File: config.mk
export PLATFORM = asap7
export DESIGN_NAME = gate_selftest_seq_flat
export DESIGN_NICKNAME = d
export VERILOG_FILES = /design/src/rtl/gate_selftest_seq_pkg.sv /design/src/rtl/gate_selftest_seq_if.sv /design/src/rtl/gate_selftest_seq_golden.sv /design/src/rtl/gate_selftest_seq.sv /design/src/flat_wrapper.sv
export SDC_FILE = /design/constraint.sdc
export NUM_CORES = 1
export LEC_CHECK = 0
export BUFFER_PORTS_ARGS = -buffer_cell BUFx2_ASAP7_75t_R
export CORE_ASPECT_RATIO = 1.4
export CORE_MARGIN = 1
export CORE_UTILIZATION = 55
export CORNER = BC
export DETAILED_ROUTE_END_ITERATION = 10
export GPL_ROUTABILITY_DRIVEN = 0
export PLACE_DENSITY_LB_ADDON = 0.2
export SYNTH_ARGS = -nofsm -noshare
export SYNTH_HDL_FRONTEND = slang
export SYNTH_SLANG_ARGS = --single-unit
export TNS_END_PERCENT = 5
File: constraint.sdc
# times in ps, capacitances in fF
create_clock -name clk -period 381 [get_ports clk]
set_clock_uncertainty 20 [all_clocks]
set_input_delay 38.1 -clock clk [delete_from_list [all_inputs] [get_ports clk]]
set_output_delay 38.1 -clock clk [all_outputs]
set_load 2 [all_outputs]
File: src/rtl/gate_selftest_seq_pkg.sv
// Shared constants and the golden truth table for the 2-input gate block self-test.
package gate_selftest_pkg;

    localparam int LED_W = 5;

    localparam logic [1:0] ST_IDLE   = 2'd0;
    localparam logic [1:0] ST_DRIVE  = 2'd1;
    localparam logic [1:0] ST_SAMPLE = 2'd2;
    localparam logic [1:0] ST_DONE   = 2'd3;

    localparam int LED_AND  = 0;
    localparam int LED_OR   = 1;
    localparam int LED_NAND = 2;
    localparam int LED_NOR  = 3;
    localparam int LED_XOR  = 4;

    typedef logic [1:0] vec_idx_t;

    function automatic logic [LED_W-1:0] golden_led(input logic a, input logic b);
        logic [LED_W-1:0] led;
        led           = '0;
        led[LED_AND]  = a & b;
        led[LED_OR]   = a | b;
        led[LED_NAND] = ~(a & b);
        led[LED_NOR]  = ~(a | b);
        led[LED_XOR]  = a ^ b;
        return led;
    endfunction

endpackage

File: src/rtl/gate_selftest_seq_if.sv
// Bundle between the start/abort control logic, the gate block and the self-test sequencer.
interface gate_selftest_seq_if
    import gate_selftest_pkg::*;
();
    logic             i_start;
    logic             i_abort;
    logic [LED_W-1:0] i_led;
    logic             o_a;
    logic             o_b;
    logic             o_busy;
    logic             o_done;
    logic             o_pass;
    logic [LED_W-1:0] o_fail_mask;
    vec_idx_t         o_first_fail_vec;

    // slave is the sequencer; master is the surrounding control plus gate block
    modport slave (
        input  i_start, i_abort, i_led,
        output o_a, o_b, o_busy, o_done, o_pass, o_fail_mask, o_first_fail_vec
    );
    modport master (
        output i_start, i_abort, i_led,
        input  o_a, o_b, o_busy, o_done, o_pass, o_fail_mask, o_first_fail_vec
    );
endinterface

File: src/rtl/gate_selftest_seq_golden.sv
// Combinational golden model of the gate block; reusable wherever expected leds are needed.
module gate_golden
    import gate_selftest_pkg::*;
(
    input  logic             a,
    input  logic             b,
    output logic [LED_W-1:0] led
);
    assign led = golden_led(a, b);
endmodule

File: src/rtl/gate_selftest_seq.sv
// Self-test sequencer: walks {a,b} through 00,01,10,11, holds each vector, then compares
// the gate block leds with the golden model and accumulates a per-led failure mask.
module gate_selftest_seq
    import gate_selftest_pkg::*;
#(
    parameter int HOLD_CYCLES = 2
) (
    input  logic              clk,
    input  logic              reset_n,
    gate_selftest_seq_if.slave bus
);
    localparam logic [7:0] HOLD_LAST = 8'(HOLD_CYCLES - 1);

    logic [1:0]       r_state, w_state_next;
    vec_idx_t         r_k, w_k_next;
    logic [7:0]       r_cnt, w_cnt_next;
    logic [LED_W-1:0] r_fail_mask, w_fail_mask_next;
    vec_idx_t         r_first, w_first_next;
    logic             r_a, r_b, r_busy, r_done, r_pass;
    logic [LED_W-1:0] w_golden;
    logic [LED_W-1:0] w_miss;
    logic             w_busy_next;

    gate_golden u_golden (
        .a   (r_k[1]),
        .b   (r_k[0]),
        .led (w_golden)
    );

    assign w_miss = bus.i_led ^ w_golden;

    always_comb begin
        w_state_next     = r_state;
        w_k_next         = r_k;
        w_cnt_next       = r_cnt;
        w_fail_mask_next = r_fail_mask;
        w_first_next     = r_first;
        if (bus.i_abort) begin
            w_state_next     = ST_IDLE;
            w_k_next         = '0;
            w_cnt_next       = '0;
            w_fail_mask_next = '0;
            w_first_next     = '0;
        end else begin
            case (r_state)
                ST_IDLE, ST_DONE: begin
                    if (bus.i_start) begin
                        w_state_next     = ST_DRIVE;
                        w_k_next         = '0;
                        w_cnt_next       = '0;
                        w_fail_mask_next = '0;
                        w_first_next     = '0;
                    end
                end
                ST_DRIVE: begin
                    if (r_cnt == HOLD_LAST) begin
                        w_state_next = ST_SAMPLE;
                    end else begin
                        w_cnt_next = r_cnt + 8'd1;
                    end
                end
                ST_SAMPLE: begin
                    w_fail_mask_next = r_fail_mask | w_miss;
                    // an empty mask means no earlier vector has failed yet
                    if ((w_miss != '0) && (r_fail_mask == '0)) begin
                        w_first_next = r_k;
                    end
                    if (r_k == 2'd3) begin
                        w_state_next = ST_DONE;
                    end else begin
                        w_k_next     = r_k + 2'd1;
                        w_cnt_next   = '0;
                        w_state_next = ST_DRIVE;
                    end
                end
                default: w_state_next = ST_IDLE;
            endcase
        end
    end

    assign w_busy_next = (w_state_next == ST_DRIVE) || (w_state_next == ST_SAMPLE);

    always_ff @(posedge clk) begin
        if (!reset_n) begin
            r_state     <= ST_IDLE;
            r_k         <= '0;
            r_cnt       <= '0;
            r_fail_mask <= '0;
            r_first     <= '0;
            r_a         <= 1'b0;
            r_b         <= 1'b0;
            r_busy      <= 1'b0;
            r_done      <= 1'b0;
            r_pass      <= 1'b0;
        end else begin
            r_state     <= w_state_next;
            r_k         <= w_k_next;
            r_cnt       <= w_cnt_next;
            r_fail_mask <= w_fail_mask_next;
            r_first     <= w_first_next;
            r_a         <= w_busy_next & w_k_next[1];
            r_b         <= w_busy_next & w_k_next[0];
            r_busy      <= w_busy_next;
            r_done      <= (w_state_next == ST_DONE);
            r_pass      <= (w_state_next == ST_DONE) && (w_fail_mask_next == '0);
        end
    end

    assign bus.o_a              = r_a;
    assign bus.o_b              = r_b;
    assign bus.o_busy           = r_busy;
    assign bus.o_done           = r_done;
    assign bus.o_pass           = r_pass;
    assign bus.o_fail_mask      = r_fail_mask;
    assign bus.o_first_fail_vec = r_first;

endmodule
File: src/flat_wrapper.sv
// flat-port wrapper written by rule: the top's interface ports become plain ports
module gate_selftest_seq_flat import gate_selftest_pkg::*;
#(
    parameter int HOLD_CYCLES = 2
)
  (clk, reset_n, bus_i_start, bus_i_abort, bus_i_led, bus_o_a, bus_o_b, bus_o_busy, bus_o_done, bus_o_pass, bus_o_fail_mask, bus_o_first_fail_vec);
  gate_selftest_seq_if bus_i ();
  input  logic clk;
  input  logic reset_n;
  input wire logic [$bits(bus_i.i_start)-1:0] bus_i_start;
  input wire logic [$bits(bus_i.i_abort)-1:0] bus_i_abort;
  input wire logic [$bits(bus_i.i_led)-1:0] bus_i_led;
  output wire logic [$bits(bus_i.o_a)-1:0] bus_o_a;
  output wire logic [$bits(bus_i.o_b)-1:0] bus_o_b;
  output wire logic [$bits(bus_i.o_busy)-1:0] bus_o_busy;
  output wire logic [$bits(bus_i.o_done)-1:0] bus_o_done;
  output wire logic [$bits(bus_i.o_pass)-1:0] bus_o_pass;
  output wire logic [$bits(bus_i.o_fail_mask)-1:0] bus_o_fail_mask;
  output wire logic [$bits(bus_i.o_first_fail_vec)-1:0] bus_o_first_fail_vec;
  assign bus_i.i_start = bus_i_start;
  assign bus_i.i_abort = bus_i_abort;
  assign bus_i.i_led = bus_i_led;
  assign bus_o_a = bus_i.o_a;
  assign bus_o_b = bus_i.o_b;
  assign bus_o_busy = bus_i.o_busy;
  assign bus_o_done = bus_i.o_done;
  assign bus_o_pass = bus_i.o_pass;
  assign bus_o_fail_mask = bus_i.o_fail_mask;
  assign bus_o_first_fail_vec = bus_i.o_first_fail_vec;
  gate_selftest_seq #(.HOLD_CYCLES(HOLD_CYCLES)) u_core (.clk(clk), .reset_n(reset_n), .bus(bus_i));
endmodule
==> metrics.md, run 1 <==
| Metric | Value |
|---|---|
| Status | `finished, final reports clean` |
| Worst R2R Path Depth | `6` |
| Io pins | `21` |
| Crit Reg-Reg Startpoint | `u_core.r_state[0]` |
| Post-Syn Nets | `about 160` |
| Root Driver | `BUFx2` |
| Routed WL | `311 um` |
| R2R setup slack | `153 ps` |
| Clk buf depth | `2` |
| Hold Crit Class | `primary input to flip-flop` |
| Hold Vio Cnt, Final | `0` |
| DRT Pass-1 Iters | `3` |
| CP Data Arrival Time | `about 240 ps` |
| Worst EP required | `~400 ps` |
| Area Overhead vs Synth | `14.76%` |
| 1st-iter DRT viols | `5` |
| DRT antenna net count | `0` |
| Max IR drop VDD | `approximately 0.0025 V` |
| RSZ-0062 raised after global routing | `false` |
| Worst-Margin Slew | `57.25 ps` |
| Ys Warns | `1` |
| Ys flop type | `DFFHQNx1` |
| Max Freq | `roughly 4400 MHz` |
| Cell type with the highest aggregate area in the netlist | `DFFHQNx1` |
| Gr usage total | `6.478%` |
| # setup viols final | `0` |
| Port Buf Inserts | `20` |
| Row cnt | `25` |
| Commonest cells post-synth | `INVx1 (25), DFFHQNx1 (24), AND2x2 (14)` |
| Period utilization | `approximately 60%` |
| Power Density | `between 7000 and 8000 nW/um^2` |
| CP startpoint kind | `flip-flop` |
| H-tree levels | `1` |
| Critical path's slowest cell | `DFFHQNx1` |
| Share of post-route cells with drive strength above 1 | `37.71%` |
| CP Capture Type | `flip-flop` |
| Worst path max stage delay | `about 62 ps` |
| Initial core utilization | `58.35%` |
| Yosys cell types | `33` |
| Post-synthesis register bit count | `24` |
| Setup crit end | `u_core.r_cnt[4]` |
| DR vias | `roughly 1,300` |
| Design area | `~22 sq um` |
| CTS Sinks | `24` |
| CP cell instances | `INVx1 > AND4x2 > AO211x2 > OR4x2 > OR3x1 > AND3x2` |
| # diodes | `0` |
| Die height | `about 9 um` |
| Leak | `between 0.01 and 0.015 uW` |
| Area fraction of the dominant cell type after synthesis | `around 36%` |
| Post-synthesis instance total | `153` |
| Post-synthesis cell area | `19.57 sq um` |
| Avg Cell Area, Syn | `0.1279 sq um` |
| Fillers | `180` |
| First-pass GRT wire length | `approximately 540 um` |
| Skew-Pair Late Insertion Delay | `36 ps` |
| DIE WIDTH | `~7.0 um` |
| HPWL after DPL | `around 260 um` |
| Crit Path Max Fanout | `8` |
| Inserted Clock Buffers | `3` |
| Sequential share of the synthesized area | `between 30% and 40%` |
| Largest net degree at the start of global routing | `14` |
| DRC Markers | `0` |
| Asr flop ratio synth | `0%` |
| GRT overflow | `0` |
| Minimum clock period | `~230 ps` |
| Vias in the first global route | `between 1,000 and 1,500` |
| Clock transition at path regs | `a little under 30 ps` |
| Detailed-route vias per instance | `about 5.7` |
| Dpl cell area | `between 20 and 25 sq um` |
| Core area | `33.53 sq um` |
| Setup TNS | `0 ps` |
| Post-CTS setup buffers | `0` |
| CTS tree | `done` |
| Post-CTS Resized | `0` |
| R2r endpoint | `u_core.r_cnt[4]` |
| Max Cap Violations | `0` |
| Crit path from | `u_core.r_state[0]` |
| Synth top area cells | `DFFHQNx1 (36%), XNOR2x2 (6.6%), AND2x2 (6.3%), INVx1 (5.6%), AND3x1 (4.5%)` |
| Nets | `roughly 190` |
| Die area | `63.75 sq um` |
| Top-count cell post-synth | `INVx1` |
| Slew Limit Fails | `0` |
| Post-CTS Hold Buffers | `1` |
| WL/cell | `roughly 1.4 um` |
| CP Class | `flip-flop to flip-flop` |
| Headroom to the max-slew limit | `about 82%` |
power breakdown:
group          switching [uW]  internal (uW)  total (uW)
Clock                    28.6           17.1        45.7
Combinational            9.97           8.54        18.5
Sequential              0.953           95.0        96.0
worst max-delay path, delay by kind of cell, from the launching register on:
family	cells	cell delay, ps
and+or+nand+nor	4	90
DFF	1	62
AOI/OAI and AO/OA	1	29
buffers and inverters	1	21
cell usage in the layout, fill, tap and decap left out, drive strengths merged, types with 5 or more instances in the layout:
cell type / instances
AND3: 11
AO21: 10
BUF: 25
NOR2: 7
AND2: 15
OAI21: 6
OR3: 6
NAND2: 5
AND4: 5
DFFHQN: 24
INV: 26
XNOR2: 8
through the flow:
step / worst slack, ps / std cells / utilization [%] / hold slack (ps) / power (uW)
final: 153.1 / 225 / 66.96 / 7.510 / 160.2
after global routing: 148.4 / 225 / 66.96 / 7.265 / 164.2
after CTS: 153.0 / 225 / 66.96 / 7.479 / 160.8
after detailed placement: 150.6 / 220 / 65.74 / 25.07 / 118.1
after global placement: 154.5 / 220 / 65.74 / 24.22 / 117.9
after floorplan: 166.2 / 153 / - / 17.56 / 113.9
flip-flops by register name, summed over array words and instances, names as in the netlist:
| name | count |
|---|---|
| u_core.bus.o_b | 1 |
| u_core.r_k | 2 |
| u_core.bus.o_pass | 1 |
| u_core.r_cnt | 8 |
| u_core.bus.o_a | 1 |
| u_core.bus.o_fail_mask | 5 |
| u_core.bus.o_done | 1 |
| u_core.bus.o_busy | 1 |
| u_core.bus.o_first_fail_vec | 2 |
| u_core.r_state | 2 |
layer usage:
layer / global-route usage [%] / routed length [um] / vias up
M1: - / - / 552
M2: 10.73 / 102 / 675
M3: 15.00 / 170 / 41
M4: 1.823 / 16 / 21
M5: 3.694 / 22 / 0
M6: 0 / 0 / 0
M7: 0 / 0 / -
worst min-delay path by stage:
stage                                          end  cells past startpoint                           start  slack, ps
finish                              u_core.bus.o_b                      3                     bus_i_abort          8
global route             u_core.bus.o_fail_mask[4]                      3                         reset_n          7
CTS                                 u_core.bus.o_b                      3                     bus_i_abort          7
detailed placement  u_core.bus.o_first_fail_vec[0]                      2  u_core.bus.o_first_fail_vec[0]         25
global placement    u_core.bus.o_first_fail_vec[0]                      2  u_core.bus.o_first_fail_vec[0]         24
floorplan                u_core.bus.o_fail_mask[0]                      1                         reset_n         18
final cells by class:
cell class	instances	area, sq um	share of cell area, %
clock buffers	4	0.3353	1.494
inverters	26	1.152	5.130
well taps	50	1.458	6.494
flip-flops and latches	24	6.998	31.17
repair buffers	21	1.531	6.818
multi-input cells	100	10.98	48.90
cell families after synthesis:
| group | synth area share, % |
|---|---|
| xor gates and xnor gates | 8.271 |
| buffers and inverters | 8.122 |
| DFF | 35.77 |
| and+or+nand+nor | 30.92 |
| adders and majority gates | 0.6706 |
| AOI/OAI and AO/OA | 16.24 |
Power figures use the tool's default switching activity.
==> run 2, diff against run 1 <==
- clock period: 381 -> 240 ps (I/O delays scaled with it)
==> run 2 against run 1 <==
  * Total power up 52%
  * Hold slack got worse by 4.0 ps
  * Register-to-register slack got worse by 140 ps
  * Via count grew 5.1%
  * Sequential power up 58%
  * Global-route usage increased by 0.42 points
  * Sequential cell count is the same
  * Critical endpoint unchanged
  * Largest cell class unchanged
  * Largest power group unchanged
==> metrics.md, run 2 (synthesized netlist as in run 1, its figures left out) <==
| Metric | Value |
|---|---|
| HP Start | `reset_n (was bus_i_abort)` |
| Placed insts | `223 (was 220)` |
| Post-CTS Resized | `0 (unchanged)` |
| Nets | `192 (was 185)` |
| Setup WS pre-CTS | `15.23 ps (was 150.6 ps)` |
| Max IR drop VDD | `0.004140 V (was 0.002540 V)` |
| Most frequent cells in the layout | `BUFx2 (28), INVx1 (25), DFFHQNx1 (24) (was INVx1 (25), BUFx2 (24), DFFHQNx1 (24))` |
| Fin cells | `231 (was 225)` |
| WL/cell | `1.424 um (was 1.382 um)` |
| Worst R2R Path Depth | `6 (unchanged)` |
| # setup viols final | `0 (unchanged)` |
| Initial core utilization | `58.35% (unchanged)` |
| CP Capture Type | `flip-flop (unchanged)` |
| Commonest non-fill, non-tap cell in the layout | `BUFx2 (was INVx1)` |
| Reg power frac | `62.4% (was 59.9%)` |
| Period utilization | `94.15% (was 59.82%)` |
| HPWL after DPL | `272 um (was 264.7 um)` |
| Pint | `182.7 uW (was 120.6 uW)` |
| GRT overflow | `0 (unchanged)` |
| Setup TNS | `0 ps (unchanged)` |
| CP startpoint kind | `flip-flop (unchanged)` |
| Clock transition at path regs | `27 ps (was 29 ps)` |
| Hold Path Cell Cnt | `4 (was 3)` |
| CP Class | `flip-flop to flip-flop (unchanged)` |
| Hold Vio Cnt, Final | `0 (unchanged)` |
| DIE WIDTH | `7.040 um (unchanged)` |
| H-tree levels | `1 (unchanged)` |
| CTS tree | `done (unchanged)` |
| Worst EP required | `248 ps (was 392 ps)` |
| Reg with most FFs | `u_core.r_cnt (unchanged)` |
| DRT antenna net count | `0 (unchanged)` |
| Crit Path Max Fanout | `7 (was 8)` |
| # diodes | `0 (unchanged)` |
| CP top delay family | `simple AND/OR/NAND/NOR gates (unchanged)` |
| 1st-iter DRT viols | `8 (was 5)` |
| Number of flip-flops in the largest register | `8 (unchanged)` |
| Status | `finished, final reports clean (unchanged)` |
| DRT Pass-1 Iters | `4 (was 3)` |
| Clk buf depth | `2 (unchanged)` |
| Worst Hold Path EP | `u_core.bus.o_fail_mask[1] (was u_core.bus.o_b)` |
| Clock power frac | `24.4% (was 28.5%)` |
| Minimum clock period | `226.0 ps (was 227.9 ps)` |
| Max Cap Violations | `0 (unchanged)` |
| DRC Markers | `0 (unchanged)` |
| Core area | `33.53 sq um (unchanged)` |
| Gr usage total | `6.894% (was 6.478%)` |
| Detailed-route vias per instance | `5.866 (was 5.729)` |
| Row cnt | `25 (unchanged)` |
| Worst path bufs/invs | `0 (was 1)` |
| Inserted Clock Buffers | `3 (unchanged)` |
| Switching Share | `24.81% (was 24.68%)` |
| Crit Reg-Reg Startpoint | `u_core.r_state[1] (was u_core.r_state[0])` |
| Critical path's slowest cell | `DFFHQNx1 (unchanged)` |
| Slew Limit Fails | `0 (unchanged)` |
| Final Util | `68.26% (was 66.96%)` |
| Share of post-route cells with drive strength above 1 | `39.78% (was 37.71%)` |
| Port Buf Inserts | `20 (unchanged)` |
| Area Overhead vs Synth | `16.99% (was 14.76%)` |
| Leak | `0.01471 uW (was 0.01422 uW)` |
| CTS Sinks | `24 (unchanged)` |
| CP cell instances | `NOR3x1 > AO31x2 > AO211x2 > OR4x2 > OAI21x1 > AND3x2 (was INVx1 > AND4x2 > AO211x2 > OR4x2 > OR3x1 > AND3x2)` |
| Die area | `63.75 sq um (unchanged)` |
| Worst-Margin Slew | `52.84 ps (was 57.25 ps)` |
| PnR worst setup slack | `14.03 ps (was 153.1 ps)` |
| Io pins | `21 (unchanged)` |
| Root Driver | `BUFx2 (unchanged)` |
| R2r endpoint | `u_core.r_cnt[4] (unchanged)` |
| Headroom to the max-slew limit | `83.49% (was 82.11%)` |
| Skew-Pair Late Insertion Delay | `35 ps (was 36 ps)` |
| Hold Crit Class | `primary input to flip-flop (unchanged)` |
| RSZ-0062 raised after global routing | `false (unchanged)` |
| Routed WL | `329 um (was 311 um)` |
| R2R setup slack | `14 ps (was 153 ps)` |
| Combinational power share | `13.2% (was 11.6%)` |
| Worst path max stage delay | `60 ps (was 62 ps)` |
| Vias in the first global route | `1,388 (was 1,342)` |
| Die height | `9.056 um (unchanged)` |
| Max Freq | `4425 MHz (was 4387 MHz)` |
| DR vias | `1,355 (was 1,289)` |
| Largest net degree at the start of global routing | `13 (was 14)` |
| CP Data Arrival Time | `234 ps (was 239 ps)` |
| Power Density | `10,620 nW/um^2 (was 7133 nW/um^2)` |
| NetSw | `60.29 uW (was 39.52 uW)` |
| First-pass GRT wire length | `566 um (was 535 um)` |
==> run 2: per-stage QoR <==
step / total power (uW) / hold slack (ps) / area (sq um)
floorplan: 180.9 / 3.462 / 19.57
global placement: 187.7 / 23.68 / 22.31
detailed placement: 188.1 / 23.92 / 22.31
CTS: 243.7 / 3.517 / 22.89
global route: 248.2 / 3.614 / 22.89
finish: 243.0 / 3.544 / 22.89
==> run 2: worst max path at each step <==
stage | start | slack (ps) | end | cells past startpoint
after floorplan | u_core.r_k[0] | 25 | u_core.r_cnt[4] | 6
after global placement | u_core.r_state[1] | 20 | u_core.r_cnt[4] | 6
after detailed placement | u_core.r_state[1] | 15 | u_core.r_cnt[4] | 6
after CTS | u_core.r_state[1] | 16 | u_core.r_cnt[4] | 6
after global routing | u_core.r_state[1] | 10 | u_core.r_cnt[4] | 6
final | u_core.r_state[1] | 14 | u_core.r_cnt[4] | 6
==> run 2: power groups by stage <==
stage	sequential, uW	clock, uW	combinational (uW)
finish	152	59.4	32.0
global placement	158	0	29.9
global route	152	63.3	33.0
CTS	152	60.1	31.9
detailed placement	158	0	30.3
floorplan	157	0	23.4
==> run 2: worst register-to-register path, stage delays in order, from the launching register on <==
cell and delay [ps]:
DFFHQNx1 60, NOR3x1 20, AO31x2 23, AO211x2 23
OR4x2 40, OAI21x1 11, AND3x2 21
==> run 2: metal layers <==
layer | routed length (um) | GRT usage, %
M7 | 0 | 0
M6 | 0 | 0
M5 | 16 | 3.022
M4 | 17 | 2.148
M3 | 192 | 16.61
M2 | 102 | 11.28
==> run 2: final cells by class <==
cell class | count | area, sq um
multi-input combinational | 100 | 10.98
fill | 187 | 10.64
sequential | 24 | 6.998
timing repair buffer | 28 | 2.085
tap | 50 | 1.458
inverter | 26 | 1.152
clock buffer | 3 | 0.2187
==> run 2: timing repair <==
item	4_1_cts	5_1_grt
setup buffers	0	0
endpoints found under the setup margin	0	0
hold buffers	5	0
hold endpoints to repair	9	0
